==> src/rtl/mips_ctrl_pkg.sv <==
// Shared definitions for the multi-cycle MIPS control FSM: state encoding,
// opcode/funct constants, ALU control codes and datapath mux encodings.
package mips_ctrl_pkg;

    // Controller states; the numeric values are visible on the STATE debug port
    typedef enum logic [3:0] {
        ST_FETCH    = 4'd0,
        ST_DECODE   = 4'd1,
        ST_MEM_ADDR = 4'd2,
        ST_MEM_RD   = 4'd3,
        ST_MEM_WB   = 4'd4,
        ST_MEM_WR   = 4'd5,
        ST_EXEC     = 4'd6,
        ST_ALU_WB   = 4'd7,
        ST_BRANCH   = 4'd8,
        ST_JUMP     = 4'd9,
        ST_ILLEGAL  = 4'd10
    } state_e;

    // Primary opcodes (IR[31:26])
    localparam logic [5:0] OP_ALU = 6'h02;
    localparam logic [5:0] OP_LW  = 6'h23;
    localparam logic [5:0] OP_SW  = 6'h2B;
    localparam logic [5:0] OP_BEQ = 6'h04;
    localparam logic [5:0] OP_J   = 6'h03;

    // Function field values for ALU-class instructions (IR[5:0])
    localparam logic [5:0] FN_NOP = 6'h00;
    localparam logic [5:0] FN_ADD = 6'h20;
    localparam logic [5:0] FN_SUB = 6'h22;
    localparam logic [5:0] FN_AND = 6'h24;
    localparam logic [5:0] FN_OR  = 6'h25;
    localparam logic [5:0] FN_SLT = 6'h2A;

    // ALU operation codes
    localparam logic [3:0] ALU_AND = 4'd0;
    localparam logic [3:0] ALU_OR  = 4'd1;
    localparam logic [3:0] ALU_ADD = 4'd2;
    localparam logic [3:0] ALU_SUB = 4'd6;
    localparam logic [3:0] ALU_SLT = 4'd7;

    // PC source mux encodings
    localparam logic [1:0] PCSRC_ALU    = 2'd0;
    localparam logic [1:0] PCSRC_ALUOUT = 2'd1;
    localparam logic [1:0] PCSRC_JUMP   = 2'd2;

    // ALU B-operand mux encodings
    localparam logic [1:0] SRCB_REG    = 2'd0;
    localparam logic [1:0] SRCB_FOUR   = 2'd1;
    localparam logic [1:0] SRCB_IMM    = 2'd2;
    localparam logic [1:0] SRCB_IMM_SH = 2'd3;

    // Loads and stores share the address-calculation state
    function automatic logic is_mem_op(input logic [5:0] op);
        return (op == OP_LW) || (op == OP_SW);
    endfunction

endpackage

==> src/rtl/mips_alu_decode.sv <==
// Combinational FUNCT decoder: maps the function field of an ALU-class
// instruction to an ALU control code and flags unsupported encodings.
module mips_alu_decode
    import mips_ctrl_pkg::*;
(
    input  logic [5:0] funct_i,
    output logic [3:0] alu_ctrl_o,
    output logic       funct_valid_o
);

    // Map function field to ALU operation; unknown codes are marked invalid
    always_comb begin
        alu_ctrl_o    = ALU_ADD;
        funct_valid_o = 1'b1;
        case (funct_i)
            FN_NOP,
            FN_ADD:  alu_ctrl_o = ALU_ADD;
            FN_SUB:  alu_ctrl_o = ALU_SUB;
            FN_AND:  alu_ctrl_o = ALU_AND;
            FN_OR:   alu_ctrl_o = ALU_OR;
            FN_SLT:  alu_ctrl_o = ALU_SLT;
            default: begin
                alu_ctrl_o    = ALU_ADD;
                funct_valid_o = 1'b0;
            end
        endcase
    end

endmodule

==> src/rtl/mips_multicycle_ctrl.sv <==
// Multi-cycle MIPS control FSM. Sequences fetch/decode/execute through the
// shared-memory datapath and drives every enable and mux select. Outputs are
// decoded from the current state (plus MEM_READY in FETCH, where IR/PC loads
// follow the memory handshake) and are forced to zero while RESET is low.
// Optional macro CTRL_PERF_CNT_EN adds the RETIRED_CNT retirement counter.
module mips_multicycle_ctrl
    import mips_ctrl_pkg::*;
#(
    parameter logic [3:0] RESET_STATE    = 4'd0,
    parameter logic       DECODE_ILLEGAL = 1'b1
) (
    input  logic        CLK,
    input  logic        RESET,
    input  logic [5:0]  OPCODE,
    input  logic [5:0]  FUNCT,
    input  logic        ZERO,
    input  logic        MEM_READY,
    output logic        PC_WRITE,
    output logic        PC_WRITE_COND,
    output logic [1:0]  PC_SOURCE,
    output logic        IORD,
    output logic        MEM_READ,
    output logic        MEM_WRITE,
    output logic        IR_WRITE,
    output logic        REG_DST,
    output logic        MEM_TO_REG,
    output logic        REG_WRITE,
    output logic        ALU_SRC_A,
    output logic [1:0]  ALU_SRC_B,
    output logic [3:0]  ALU_CTRL,
    output logic        ILLEGAL_OP,
    output logic [3:0]  STATE
`ifdef CTRL_PERF_CNT_EN
    ,
    output logic [31:0] RETIRED_CNT
`endif
);

    // Where an undecodable instruction goes after DECODE
    localparam state_e ILLEGAL_DEST = DECODE_ILLEGAL ? ST_ILLEGAL : ST_FETCH;

    state_e      state_q;
    state_e      state_d;

    logic [3:0]  funct_alu_ctrl_s;
    logic        funct_valid_s;

    logic        pc_write_s;
    logic        pc_write_cond_s;
    logic [1:0]  pc_source_s;
    logic        iord_s;
    logic        mem_read_s;
    logic        mem_write_s;
    logic        ir_write_s;
    logic        reg_dst_s;
    logic        mem_to_reg_s;
    logic        reg_write_s;
    logic        alu_src_a_s;
    logic [1:0]  alu_src_b_s;
    logic [3:0]  alu_ctrl_s;
    logic        illegal_op_s;
    logic        retire_s;

    // The branch comparison is resolved in the datapath (PC_WRITE_COND & ZERO)
    logic        unused_s;

    mips_alu_decode u_alu_decode (
        .funct_i       (FUNCT),
        .alu_ctrl_o    (funct_alu_ctrl_s),
        .funct_valid_o (funct_valid_s)
    );

    // State register; reset abandons any instruction in flight
    always_ff @(posedge CLK or negedge RESET) begin
        if (!RESET) begin
            state_q <= state_e'(RESET_STATE);
        end else begin
            state_q <= state_d;
        end
    end

    // Next-state and datapath control decode
    always_comb begin
        state_d         = ST_FETCH;
        pc_write_s      = 1'b0;
        pc_write_cond_s = 1'b0;
        pc_source_s     = PCSRC_ALU;
        iord_s          = 1'b0;
        mem_read_s      = 1'b0;
        mem_write_s     = 1'b0;
        ir_write_s      = 1'b0;
        reg_dst_s       = 1'b0;
        mem_to_reg_s    = 1'b0;
        reg_write_s     = 1'b0;
        alu_src_a_s     = 1'b0;
        alu_src_b_s     = SRCB_REG;
        alu_ctrl_s      = ALU_AND;
        illegal_op_s    = 1'b0;
        retire_s        = 1'b0;

        case (state_q)
            ST_FETCH: begin
                // Read instruction at PC while the ALU forms PC+4; IR and PC
                // load in the cycle the memory reports completion.
                mem_read_s  = 1'b1;
                iord_s      = 1'b0;
                alu_src_a_s = 1'b0;
                alu_src_b_s = SRCB_FOUR;
                alu_ctrl_s  = ALU_ADD;
                pc_source_s = PCSRC_ALU;
                ir_write_s  = MEM_READY;
                pc_write_s  = MEM_READY;
                if (MEM_READY) begin
                    state_d = ST_DECODE;
                end else begin
                    state_d = ST_FETCH;
                end
            end

            ST_DECODE: begin
                // Precompute the branch target speculatively
                alu_src_a_s = 1'b0;
                alu_src_b_s = SRCB_IMM_SH;
                alu_ctrl_s  = ALU_ADD;
                if (is_mem_op(OPCODE)) begin
                    state_d = ST_MEM_ADDR;
                end else begin
                    case (OPCODE)
                        OP_ALU: begin
                            if (funct_valid_s) begin
                                state_d = ST_EXEC;
                            end else begin
                                state_d = ILLEGAL_DEST;
                            end
                        end
                        OP_BEQ:  state_d = ST_BRANCH;
                        OP_J:    state_d = ST_JUMP;
                        default: state_d = ILLEGAL_DEST;
                    endcase
                end
            end

            ST_MEM_ADDR: begin
                alu_src_a_s = 1'b1;
                alu_src_b_s = SRCB_IMM;
                alu_ctrl_s  = ALU_ADD;
                if (OPCODE == OP_LW) begin
                    state_d = ST_MEM_RD;
                end else if (OPCODE == OP_SW) begin
                    state_d = ST_MEM_WR;
                end else begin
                    state_d = ST_FETCH;
                end
            end

            ST_MEM_RD: begin
                // Request held stable until the memory completes
                mem_read_s = 1'b1;
                iord_s     = 1'b1;
                if (MEM_READY) begin
                    state_d = ST_MEM_WB;
                end else begin
                    state_d = ST_MEM_RD;
                end
            end

            ST_MEM_WB: begin
                reg_write_s  = 1'b1;
                mem_to_reg_s = 1'b1;
                reg_dst_s    = 1'b0;
                retire_s     = 1'b1;
                state_d      = ST_FETCH;
            end

            ST_MEM_WR: begin
                mem_write_s = 1'b1;
                iord_s      = 1'b1;
                if (MEM_READY) begin
                    retire_s = 1'b1;
                    state_d  = ST_FETCH;
                end else begin
                    state_d  = ST_MEM_WR;
                end
            end

            ST_EXEC: begin
                alu_src_a_s = 1'b1;
                alu_src_b_s = SRCB_REG;
                alu_ctrl_s  = funct_alu_ctrl_s;
                state_d     = ST_ALU_WB;
            end

            ST_ALU_WB: begin
                reg_write_s  = 1'b1;
                reg_dst_s    = 1'b1;
                mem_to_reg_s = 1'b0;
                retire_s     = 1'b1;
                state_d      = ST_FETCH;
            end

            ST_BRANCH: begin
                // Compare A-B; the datapath qualifies the PC load with ZERO
                alu_src_a_s     = 1'b1;
                alu_src_b_s     = SRCB_REG;
                alu_ctrl_s      = ALU_SUB;
                pc_write_cond_s = 1'b1;
                pc_source_s     = PCSRC_ALUOUT;
                retire_s        = 1'b1;
                state_d         = ST_FETCH;
            end

            ST_JUMP: begin
                pc_write_s  = 1'b1;
                pc_source_s = PCSRC_JUMP;
                retire_s    = 1'b1;
                state_d     = ST_FETCH;
            end

            ST_ILLEGAL: begin
                // Single-cycle trap indication, nothing is written
                illegal_op_s = DECODE_ILLEGAL;
                state_d      = ST_FETCH;
            end

            default: begin
                // Encodings 11..15 cannot be reached; recover quietly
                state_d = ST_FETCH;
            end
        endcase
    end

    // Outputs are held at zero while reset is asserted
    assign PC_WRITE      = RESET & pc_write_s;
    assign PC_WRITE_COND = RESET & pc_write_cond_s;
    assign PC_SOURCE     = RESET ? pc_source_s : 2'b00;
    assign IORD          = RESET & iord_s;
    assign MEM_READ      = RESET & mem_read_s;
    assign MEM_WRITE     = RESET & mem_write_s;
    assign IR_WRITE      = RESET & ir_write_s;
    assign REG_DST       = RESET & reg_dst_s;
    assign MEM_TO_REG    = RESET & mem_to_reg_s;
    assign REG_WRITE     = RESET & reg_write_s;
    assign ALU_SRC_A     = RESET & alu_src_a_s;
    assign ALU_SRC_B     = RESET ? alu_src_b_s : 2'b00;
    assign ALU_CTRL      = RESET ? alu_ctrl_s : 4'b0000;
    assign ILLEGAL_OP    = RESET & illegal_op_s;
    assign STATE         = RESET ? state_q : 4'b0000;

`ifdef CTRL_PERF_CNT_EN
    logic [31:0] retired_cnt_q;
    logic [31:0] retired_cnt_d;

    // Count completed instructions; wraps naturally at 32 bits
    always_comb begin
        if (retire_s) begin
            retired_cnt_d = retired_cnt_q + 32'd1;
        end else begin
            retired_cnt_d = retired_cnt_q;
        end
    end

    // Retirement counter register, cleared by reset
    always_ff @(posedge CLK or negedge RESET) begin
        if (!RESET) begin
            retired_cnt_q <= 32'd0;
        end else begin
            retired_cnt_q <= retired_cnt_d;
        end
    end

    assign RETIRED_CNT = retired_cnt_q;
    assign unused_s    = ZERO;
`else
    assign unused_s    = ZERO ^ retire_s;
`endif

endmodule

==> config.mk <==
export PLATFORM = asap7
export DESIGN_NAME = mips_multicycle_ctrl
export DESIGN_NICKNAME = d
export VERILOG_FILES = /design/src/rtl/mips_ctrl_pkg.sv /design/src/rtl/mips_alu_decode.sv /design/src/rtl/mips_multicycle_ctrl.sv
export SDC_FILE = /design/constraint.sdc
export NUM_CORES = 1
export LEC_CHECK = 0
export ABC_AREA = 1
export BUFFER_PORTS_ARGS = -buffer_cell BUFx4_ASAP7_75t_R
export CAP_MARGIN = 20
export CORE_AREA = 1 1 6 6.2
export CORNER = BC
export CTS_CLUSTER_DIAMETER = 50
export DETAILED_ROUTE_END_ITERATION = 7
export DIE_AREA = 0 0 7 7.2
export MAX_ROUTING_LAYER = M5
export PLACE_DENSITY = 0.76
export SLEW_MARGIN = 20
export SYNTH_ARGS = -nofsm -noshare
export SYNTH_HDL_FRONTEND = slang
export SYNTH_SLANG_ARGS = --single-unit
==> constraint.sdc <==
# times in ps, capacitances in fF
create_clock -name CLK -period 160 [get_ports CLK]
set_input_delay 24 -clock CLK [delete_from_list [all_inputs] [get_ports CLK]]
set_output_delay 24 -clock CLK [all_outputs]
set_load 0.5 [all_outputs]
==> results of run 1 <==
==> how the worst max path moves through the flow <==
stage                        to  slack [ps]  cells past startpoint
global route           MEM_READ         -32                      5
CTS                   REG_WRITE         -25                      5
finish                 MEM_READ         -28                      5
detailed placement  ALU_CTRL[1]         -10                      5
floorplan           ALU_CTRL[0]           5                      5
global placement    ALU_CTRL[1]          -8                      5
==> worst reg2reg max path, stage by stage, from the launching register on <==
cell and delay [ps]:
DFFASRHQNx1 51, BUFx6f 21, AND2x6 20, BUFx6f 14
BUFx6f 13, NAND2x2 7, NOR2x1 13, NOR2x1 12
NAND3x1 14
==> repair_timing <==
| item | 4_1_cts | 5_1_grt |
|---|---|---|
| setup endpoints to repair | 20 | 25 |
| resized for setup | 37 | 16 |
| pin swaps | 20 | 14 |
| setup buffers | 13 | 3 |
==> layout make-up <==
type                    instances  area share
flip-flops and latches          4      0.0743
inverters                      14      0.0393
repair buffers                 68       0.367
tie cells                       5      0.0107
clock buffers                   3      0.0107
multi-input cells              77       0.446
well taps                      36      0.0515
==> power groups by stage <==
stage	Combinational, W	Clock, W	Sequential, W
after CTS	0.000623	0.0000382	0.0000777
after global placement	0.000476	0	0.0000774
final	0.000717	0.0000389	0.0000749
after detailed placement	0.000481	0	0.0000781
after floorplan	0.000313	0	0.0000683
after global routing	0.000734	0.0000410	0.0000761
==> per-stage QoR <==
stage                     area, µm²  total power (W)
after floorplan                11.4         0.000381
after global placement         16.9         0.000554
after detailed placement       16.9         0.000559
after CTS                      19.5         0.000739
after global routing           20.4         0.000851
final                          20.4         0.000831
==> cells by family (layout without fill, tap and decap cells) <==
kind of cell,after synthesis,in the layout
compound gates,13,13
xor+xnor,1,1
buf+inv,20,85
flops,4,4
other cells,2,5
simple gates,63,63
==> layer usage <==
metal  vias up  track usage
M1         458            -
M2         650        0.142
M3          78        0.188
M4          16       0.0148
M5           0       0.0284
M6           0            -
M7           -            -
==> cell usage after synthesis (2+ instances only) <==
cell / count / area, µm²
NOR2x2: 2 / 0.292
DFFASRHQNx1: 4 / 1.52
NAND2x1: 10 / 0.875
AND3x1: 11 / 0.962
BUFx6f: 4 / 0.583
INVx1: 9 / 0.394
NAND2x2: 4 / 0.583
NAND3x1: 5 / 0.802
BUFx2: 2 / 0.146
AO21x1: 4 / 0.350
AND2x2: 9 / 0.787
OAI21x1: 3 / 0.350
AND4x1: 3 / 0.306
INVx4: 3 / 0.262
OA21x2: 2 / 0.204
NOR2x1: 16 / 1.40
==> results by group, run 1 <==
Yosys
  – Post-synthesis adder-cell area fraction: 0
  – Synth Flop Type: DFFASRHQNx1
  – XOR/XNOR Fraction of Synth Area: 0.0143
  – Post-synthesis compound-gate area fraction: 0.135
  – Simple-gate share of the synthesized area: 0.573
  – Syn_area_per_cell: 0.109 µm²
  – Netlist cell types: 28
  – Warnings from Yosys: 1
  – Yosys reg bits: 4
  – Register area share after synthesis: 0.135
  – Post-Synthesis Cell Area: roughly 11 µm²
  – Cells after synthesis: 103
  – Post-synth ARST share: 1.00
  – Main combinational cell family by area after synthesis: simple AND/OR/NAND/NOR gates

Setup path
  – CP Launch Type: flip-flop
  – Worst Path Buf+Inv: 3
  – CP max stage delay: 55 ps
  – R2R Path End: state_q[0]
  – Worst R2R Start: state_q[2]
  – Slowest-stage cell, CP: DFFASRHQNx1
  – Critical Path RT: 136 ps
  – Crit Path Category: flip-flop to output port
  – Crit. End Element: output port
  – Crit path max fanout: 4
  – Worst-path cell chain: BUFx3 > XOR2x2 > INVx2 > AND2x4 > BUFx6f
  – Crit. Startpoint: state_q[1]
  – Top delay family on crit path: flip-flops
  – FF-to-FF path depth: 8
  – Worst R2R Setup Slack: -18 ps
  – Crit path DAT: 164 ps

STA
  – Final worst-path cycle share: 1.18
  – FMAX: roughly 5.3 GHz
  – Final worst slack: -28.3 ps
  – Final setup vio count: 23
  – Fin. Hold Viols: 0
  – Least-Margin Pin Slew: between 40 and 50 ps
  – Clock Skew: 1.17 ps
  – Max_slew headroom: 0.864
  – Final TNS setup: -426 ps
  – Slew Limit Fails: 0
  – WHS: 15.1 ps
  – RSZ-0062 raised after global routing: true
  – Final Critical Period: about 190 ps

Detailed routing
  – WL/cell: around 1.8 µm
  – Final wirelength: 371 µm
  – Top layer in use: M5
  – Drt pass-1 iters: 2
  – Vias per cell: 5.81
  – DRC violations left: 0
  – WL M4: 28 µm
  – M2 WL: 125 µm
  – WL M3: approximately 200 µm
  – Antenna-violating nets left: 0
  – Vias: 1,202
  – Detailed Route Iter0 Violations: 10

Run
  – Max-cap violation count: 0

Clock tree
  – CTS tree: done
  – Max Root-Sink Buffers: 2
  – Clk root buf: BUFx2
  – Num CTS Buffers: 3
  – H-tree levels: 1
  – Worst-skew pair later-pin latency: 25 ps
  – # hold bufs at CTS: 0
  – CTS clk-pin slew, worst paths: 7 ps
  – CTS Sinks: 4

Place
  – Dpl hpwl: 227 µm
  – Place WS: -9.54 ps
  – Gpl congestion: 0.502
  – Port Buffers: 36
  – # placed instances: 188

Layout
  – Finished Layout Cells: 207
  – Share of layout cells above drive strength 1: 0.632
  – Commonest non-fill, non-tap cell in the layout: BUFx3
  – Top Registers: state_q (4)
  – Biggest register: state_q
  – Utilization after layout: 0.845
  – Area Overhead vs Synth: 81.7%
  – Fillers: 83
  – Layout net count: approximately 190
  – Area occupied by multi-input gates: around 9.1 µm²
  – Antenna Cells: 0
  – Flip-flop and latch area: 1.52 µm²
  – Most frequent cells in the layout: BUFx3 (22), BUFx4 (16), BUFx4f (15), BUFx6f (15), NOR2x1 (13)
  – Max reg flops: 4

Global routing
  – Largest net degree at the start of global routing: 7
  – Number of global-route vias before repair: 1,163
  – GRT Total Usage: 0.101
  – Grt total ovfl: 0
  – First-pass GRT wire length: 503 µm

Pwr
  – Maximum vdd drop: 19.5 mV
  – Sequential power share: 0.090
  – P_leak: 16.0 nW
  – Sw Share: 0.400
  – Power Internal: between 0.0004 and 0.0005 W
  – Part of the power in the clock network: 0.047
  – Combinational share of power: 0.863
  – Pwr dens: 40,700 mW/mm²
  – P_sw: 0.000332 W

Floorplanning
  – Chip height: 7.20 µm
  – Rows: 18
  – Die Span X: approximately 7 µm
  – Core area: 24.1 µm²
  – Die area: 50.4 µm²
  – # IOs: 39
  – Initial Utilization: 0.465

Worst hold path
  – Hold crit path type: input pin to asynchronous set/reset pin

Status
  – Outcome: finished, violations left
  – Failing checks: negative setup slack
(Power assumes the default switching activity.)
==> run 2, diff against run 1 <==
--- a/config.mk
+++ b/config.mk
@@ -8,13 +8,13 @@
 export ABC_AREA = 1
 export BUFFER_PORTS_ARGS = -buffer_cell BUFx4_ASAP7_75t_R
 export CAP_MARGIN = 20
-export CORE_AREA = 1 1 6 6.2
+export CORE_AREA = 1 1 6.8 7
 export CORNER = BC
 export CTS_CLUSTER_DIAMETER = 50
 export DETAILED_ROUTE_END_ITERATION = 7
-export DIE_AREA = 0 0 7 7.2
+export DIE_AREA = 0 0 7.8 8
 export MAX_ROUTING_LAYER = M5
-export PLACE_DENSITY = 0.76
+export PLACE_DENSITY = 0.59
 export SLEW_MARGIN = 20
 export SYNTH_ARGS = -nofsm -noshare
 export SYNTH_HDL_FRONTEND = slang
==> run 2 against run 1 <==
  * The flow still finishes with violations (negative setup slack)
  * Worst hold slack worse by 0.86 ps
  * Design area down 2.6%
  * Combinational power down 7.8%
  * Clock-buffer cell count unchanged
  * Global-route usage down 3.2 points
  * First-iteration DRC count up 10%
  * Worst setup slack worse by 2.0 ps
  * Die area up 24%
  * Sequential cell count unchanged
  * Clock skew down 0.27 ps
  * Critical path type unchanged
  * Critical endpoint is now PC_WRITE
==> results by group, run 2 (synthesized netlist as in run 1, its figures left out) <==
STA
  – Slew Limit Fails: 0 (unchanged)
  – Fin. Hold Viols: 0 (unchanged)
  – Clock Skew: 0.905 ps (was 1.17 ps)
  – Final Critical Period: 190 ps (was 188 ps)
  – FMAX: 5.26 GHz (was 5.31 GHz)
  – Final worst-path cycle share: 1.19 (was 1.18)
  – Final worst slack: -30.3 ps (was -28.3 ps)
  – Max_slew headroom: 0.864 (about the same)
  – WHS: 14.2 ps (was 15.1 ps)
  – Final setup vio count: 24 (was 23)
  – RSZ-0062 raised after global routing: true (unchanged)
  – Least-Margin Pin Slew: 43.6 ps (was 43.5 ps)

Layout
  – Fillers: 192 (was 83)
  – Most frequent cells in the layout: BUFx3 (23), BUFx4 (19), BUFx4f (13) (was BUFx3 (22), BUFx4 (16), BUFx4f (15), BUFx6f (15), NOR2x1 (13))
  – Flip-flop and latch area: 1.52 µm² (unchanged)
  – Antenna Cells: 0 (unchanged)
  – Layout net count: 187 (was 189)
  – Biggest register: state_q (unchanged)
  – Top Registers: state_q (4) (unchanged)
  – Commonest non-fill, non-tap cell in the layout: BUFx3 (unchanged)
  – Area Overhead vs Synth: 77.0% (was 81.7%)
  – Area occupied by multi-input gates: 8.70 µm² (was 9.10 µm²)
  – Share of layout cells above drive strength 1: 0.621 (was 0.632)
  – Max reg flops: 4 (unchanged)
  – Utilization after layout: 0.612 (was 0.845)

Pwr
  – Pwr dens: 38,900 mW/mm² (was 40,700 mW/mm²)
  – Combinational share of power: 0.854 (was 0.863)
  – Sequential power share: 0.096 (was 0.090)
  – Power Internal: 0.000484 W (was 0.000498 W)
  – P_leak: 15.1 nW (was 16.0 nW)
  – Part of the power in the clock network: 0.050 (was 0.047)
  – Sw Share: 0.374 (was 0.400)
  – Maximum vdd drop: 19.4 mV (was 19.5 mV)
  – P_sw: 0.000290 W (was 0.000332 W)

Clock tree
  – CTS tree: done (unchanged)
  – # hold bufs at CTS: 0 (unchanged)
  – H-tree levels: 1 (unchanged)
  – CTS Sinks: 4 (unchanged)
  – Max Root-Sink Buffers: 2 (unchanged)
  – Clk root buf: BUFx2 (unchanged)
  – Num CTS Buffers: 3 (unchanged)
  – Worst-skew pair later-pin latency: 25 ps (about the same)
  – CTS clk-pin slew, worst paths: 7 ps (about the same)

Global routing
  – Largest net degree at the start of global routing: 7 (unchanged)
  – GRT Total Usage: 0.0696 (was 0.101)
  – Number of global-route vias before repair: 1,106 (was 1,163)
  – Grt total ovfl: 0 (unchanged)
  – First-pass GRT wire length: 450 µm (was 503 µm)

Floorplanning
  – Chip height: 8 µm (was 7.20 µm)
  – Rows: 21 (was 18)
  – Core area: 32.5 µm² (was 24.1 µm²)
  – # IOs: 39 (unchanged)
  – Die Span X: 7.80 µm (was 7 µm)
  – Die area: 62.4 µm² (was 50.4 µm²)
  – Initial Utilization: 0.346 (was 0.465)

Place
  – Port Buffers: 36 (unchanged)
  – Dpl hpwl: 224 µm (was 227 µm)
  – Gpl congestion: 0.510 (was 0.502)

Detailed routing
  – WL/cell: 1.23 µm (was 1.79 µm)
  – WL M4: 25 µm (was 28 µm)
  – Antenna-violating nets left: 0 (unchanged)
  – WL M3: 127 µm (was 203 µm)
  – M2 WL: 92 µm (was 125 µm)
  – Vias per cell: 4.99 (was 5.81)
  – Vias: 1,052 (was 1,202)
  – DRC violations left: 0 (unchanged)
  – Detailed Route Iter0 Violations: 11 (was 10)
  – Final wirelength: 259 µm (was 371 µm)
  – Drt pass-1 iters: 2 (unchanged)

Setup path
  – Slowest-stage cell, CP: DFFASRHQNx1 (unchanged)
  – Crit path max fanout: 5 (was 4)
  – Crit Path Category: flip-flop to output port (unchanged)
  – CP max stage delay: 55 ps (about the same)
  – Worst Path Buf+Inv: 2 (was 3)
  – Top delay family on crit path: flip-flops (unchanged)
  – R2R Path End: state_q[0] (unchanged)
  – CP Launch Type: flip-flop (unchanged)
  – Crit. End Element: output port (unchanged)
  – Worst R2R Setup Slack: -26 ps (was -18 ps)
  – Worst R2R Start: state_q[2] (unchanged)
  – FF-to-FF path depth: 9 (was 8)
  – Worst-path cell chain: BUFx6f > AND2x6 > AND3x1 > AO21x1 > BUFx4f (was BUFx3 > XOR2x2 > INVx2 > AND2x4 > BUFx6f)
  – Critical Path RT: 136 ps (about the same)
  – Crit path DAT: 166 ps (was 164 ps)

Status
  – Outcome: finished, violations left (unchanged)
  – Failing checks: negative setup slack (unchanged)

Run
  – Max-cap violation count: 0 (unchanged)

Worst hold path
  – Hold crit path type: input pin to asynchronous set/reset pin (unchanged)
run 2: final cells by class:
type	count	area share
inverter	14	0.0404
timing repair buffer	66	0.362
multi-input combinational	77	0.438
sequential	4	0.0763
tap	42	0.0616
clock buffer	3	0.0110
tie	5	0.0110
run 2: worst max-delay path by stage:
stage                    start          end  slack (ps)  depth (start not counted)
floorplan           state_q[3]  ALU_CTRL[0]           5                          5
global placement    state_q[2]  ALU_CTRL[1]         -11                          5
detailed placement  state_q[2]  ALU_CTRL[1]         -12                          5
CTS                 state_q[2]     PC_WRITE         -29                          5
global route        state_q[2]  ALU_CTRL[1]         -34                          5
finish              state_q[2]     PC_WRITE         -30                          5
run 2: stage by stage:
stage | total power [W] | setup WS, ps | cells | area [µm²] | TNS, ps
finish | 0.000774 | -30.3 | 211 | 19.9 | -436
global route | 0.000801 | -33.8 | 211 | 19.9 | -525
CTS | 0.000741 | -29.2 | 210 | 19.6 | -416
detailed placement | 0.000564 | -11.7 | 195 | 17.2 | -59.5
global placement | 0.000563 | -10.7 | 195 | 17.2 | -52.6
floorplan | 0.000381 | 4.56 | 106 | 11.4 | 0
run 2: routing by layer:
layer  global-route usage  vias up  share of wire
M5                 0.0232        0          0.050
M6                      -        0              0
M2                  0.102      533           0.36
M1                      -      454              -
M4                 0.0136       15          0.097
M7                      -        -              0
M3                  0.119       50           0.49
run 2: repair_timing:
item	CTS	global route
endpoints found under the setup margin	20	24
gates resized for setup	37	6
setup buffers	12	3
pin swaps	20	11
run 2: power groups by stage:
stage	Combinational [W]	Clock [W]	Sequential (W)
2_1_floorplan	0.000313	0	0.0000683
3_3_place_gp	0.000488	0	0.0000746
3_5_place_dp	0.000489	0	0.0000750
4_1_cts	0.000627	0.0000390	0.0000745
5_1_grt	0.000685	0.0000402	0.0000758
6_report	0.000661	0.0000385	0.0000744
==> run 3, diff against run 2 <==
--- a/config.mk
+++ b/config.mk
@@ -8,11 +8,11 @@
 export ABC_AREA = 1
 export BUFFER_PORTS_ARGS = -buffer_cell BUFx4_ASAP7_75t_R
 export CAP_MARGIN = 20
-export CORE_AREA = 1 1 6.8 7
+export CORE_AREA = 1 1 7.5 6.4
 export CORNER = BC
 export CTS_CLUSTER_DIAMETER = 50
 export DETAILED_ROUTE_END_ITERATION = 7
-export DIE_AREA = 0 0 7.8 8
+export DIE_AREA = 0 0 8.5 7.4
 export MAX_ROUTING_LAYER = M5
 export PLACE_DENSITY = 0.59
 export SLEW_MARGIN = 20
==> run 3 against run 2 <==
  * The flow still finishes with violations (negative setup slack)
  * First-iteration DRC count did not move
  * Largest power group unchanged
  * Die area rose by 0.80%
  * Design area rose by 3.8%
  * Routed wire length rose by 9.7%
  * Sequential cell count did not move
  * Clock power rose by 4%
  * Global-route usage rose by 0.61 points
==> results by group, run 3 (synthesized netlist as in run 1, its figures left out) <==
Pwr
  – P_sw: 0.000311 W (was 0.000290 W)
  – Pwr dens: 40,100 mW/mm² (was 38,900 mW/mm²)
  – Sequential power share: 0.079 (was 0.096)
  – Combinational share of power: 0.873 (was 0.854)
  – Part of the power in the clock network: 0.048 (was 0.050)
  – Maximum vdd drop: 7.84 mV (was 19.4 mV)
  – Total power: 0.000828 W (was 0.000774 W)
  – Power Internal: 0.000517 W (was 0.000484 W)
  – Sw Share: 0.375 (was 0.374)
  – P_leak: 16.3 nW (was 15.1 nW)

Status
  – Outcome: finished, violations left (unchanged)
  – Failing checks: negative setup slack (unchanged)

Place
  – Gpl congestion: 0.497 (was 0.510)
  – Port Buffers: 36 (unchanged)
  – Dpl hpwl: 226 µm (was 224 µm)
  – Placed cell area: 17.0 µm² (was 17.2 µm²)
  – Place WS: -9.03 ps (was -11.7 ps)

Setup path
  – Crit. End Element: output port (unchanged)
  – Critical Path RT: 136 ps (about the same)
  – Crit path max fanout: 4 (was 5)
  – Crit path DAT: 167 ps (was 166 ps)
  – Crit Path Category: flip-flop to output port (unchanged)
  – CP Launch Type: flip-flop (unchanged)

Clock tree
  – CTS tree: done (unchanged)
  – CTS Sinks: 4 (unchanged)
  – Max Root-Sink Buffers: 2 (unchanged)
  – # hold bufs at CTS: 0 (unchanged)
  – H-tree levels: 1 (unchanged)
  – Worst-skew pair later-pin latency: 26 ps (was 25 ps)
  – Clk root buf: BUFx2 (unchanged)
  – Num CTS Buffers: 3 (unchanged)
  – CTS clk-pin slew, worst paths: 8 ps (was 7 ps)

Floorplanning
  – Core area: 33.0 µm² (was 32.5 µm²)
  – Initial Utilization: 0.341 (was 0.346)
  – Rows: 19 (was 21)
  – Die area: 62.9 µm² (was 62.4 µm²)
  – Chip height: 7.40 µm (was 8 µm)
  – Die Span X: 8.50 µm (was 7.80 µm)
  – # IOs: 39 (unchanged)

STA
  – Final TNS setup: -400 ps (was -436 ps)
  – Final worst-path cycle share: 1.19 (about the same)
  – Slew Limit Fails: 0 (unchanged)
  – Final setup vio count: 22 (was 24)
  – RSZ-0062 raised after global routing: true (unchanged)
  – Max_slew headroom: 0.901 (was 0.864)
  – Least-Margin Pin Slew: 31.6 ps (was 43.6 ps)
  – Fin. Hold Viols: 0 (unchanged)
  – FMAX: 5.24 GHz (was 5.26 GHz)
  – Final Critical Period: 191 ps (was 190 ps)
  – Clock Skew: 1.36 ps (was 0.905 ps)
  – Final worst slack: -31.0 ps (was -30.3 ps)

Layout
  – Antenna Cells: 0 (unchanged)
  – Top Registers: state_q (4) (unchanged)
  – Max reg flops: 4 (unchanged)
  – Share of layout cells above drive strength 1: 0.629 (was 0.621)
  – Design Area, Final: 20.6 µm² (was 19.9 µm²)
  – Biggest register: state_q (unchanged)
  – Area Overhead vs Synth: 83.8% (was 77.0%)
  – Utilization after layout: 0.626 (was 0.612)
  – Commonest non-fill, non-tap cell in the layout: BUFx3 (unchanged)
  – Layout net count: 193 (was 187)
  – Most frequent cells in the layout: BUFx3 (26), BUFx4 (16), BUFx4f (15), BUFx6f (15), NOR2x1 (13) (was BUFx3 (23), BUFx4 (19), BUFx4f (13))

Worst hold path
  – Hold crit path type: input pin to asynchronous set/reset pin (unchanged)

Global routing
  – Number of global-route vias before repair: 1,097 (was 1,106)
  – Grt total ovfl: 0 (unchanged)
  – GRT Total Usage: 0.0757 (was 0.0696)
  – Largest net degree at the start of global routing: 7 (unchanged)
  – First-pass GRT wire length: 463 µm (was 450 µm)

Detailed routing
  – Vias: 1,116 (was 1,052)
  – Drt pass-1 iters: 2 (unchanged)
  – Final wirelength: 284 µm (was 259 µm)
  – WL/cell: 1.33 µm (was 1.23 µm)
  – Detailed Route Iter0 Violations: 11 (unchanged)
  – DRC violations left: 0 (unchanged)
  – Vias per cell: 5.24 (was 4.99)
  – Antenna-violating nets left: 0 (unchanged)

Run
  – Max-cap violation count: 0 (unchanged)
## run 3: changes by cell type in the layout (fill, tap and decap cells not counted), sizes merged
| cell | change |
|---|---|
| BUF | +6 |
## run 3: stage by stage
stage / std cells / hold WS [ps]
finish: 213 / 12.8
global route: 213 / 12.8
detailed placement: 191 / 41.5
floorplan: 106 / 7.10
CTS: 206 / 13.0
global placement: 191 / 41.3
## run 3: what timing repair did
item,in CTS,in global routing
pin swaps,20,16
setup buffers,12,8
resized for setup,41,5
endpoints found under the setup margin,20,23
## run 3: final cells by class
cell class                      instances  area (µm²)
Timing Repair Buffer                   72        7.84
Sequential cell                         4        1.52
Clock buffer                            3       0.219
Inverter                               14       0.802
Fill cell                             177        12.3
Tie cell                                5       0.219
Multi-Input combinational cell         77        8.92
Tap cell                               38        1.11
## run 3: metal layers
metal | track usage | wire [µm] | vias up | share of wire
M5 | 0.0206 | 13 | 0 | 0.046
M1 | - | - | 466 | -
M7 | - | 0 | - | 0
M3 | 0.121 | 143 | 64 | 0.50
M4 | 0.0164 | 23 | 19 | 0.081
M6 | - | 0 | 0 | 0
M2 | 0.123 | 103 | 567 | 0.36
## run 3: worst paths after layout
path	startpoint	to	depth (start not counted)	slack, ps
max reg2reg	state_q[0]	state_q[1]	9	-14
max	state_q[2]	IR_WRITE	5	-31
min in group CLK	MEM_READY	state_q[1]	4	29
min reg2reg	state_q[2]	state_q[1]	6	85
min	RESET	state_q[2]	2	13
max in group asynchronous	RESET	state_q[3]	2	134
## run 3: critical path, cell delays in order, from the launching register on
cell and delay, ps:
DFFASRHQNx1 49, BUFx3 22, AND3x1 22, BUFx3 16, AND3x1 19, BUFx4f 13
## run 3: power by group through the flow
stage / clock, W / sequential (W) / combinational, W
final: 0.0000399 / 0.0000655 / 0.000722
after global placement: 0 / 0.0000742 / 0.000486
after global routing: 0.0000428 / 0.0000667 / 0.000748
after CTS: 0.0000400 / 0.0000674 / 0.000653
after detailed placement: 0 / 0.0000742 / 0.000488
after floorplan: 0 / 0.0000683 / 0.000313
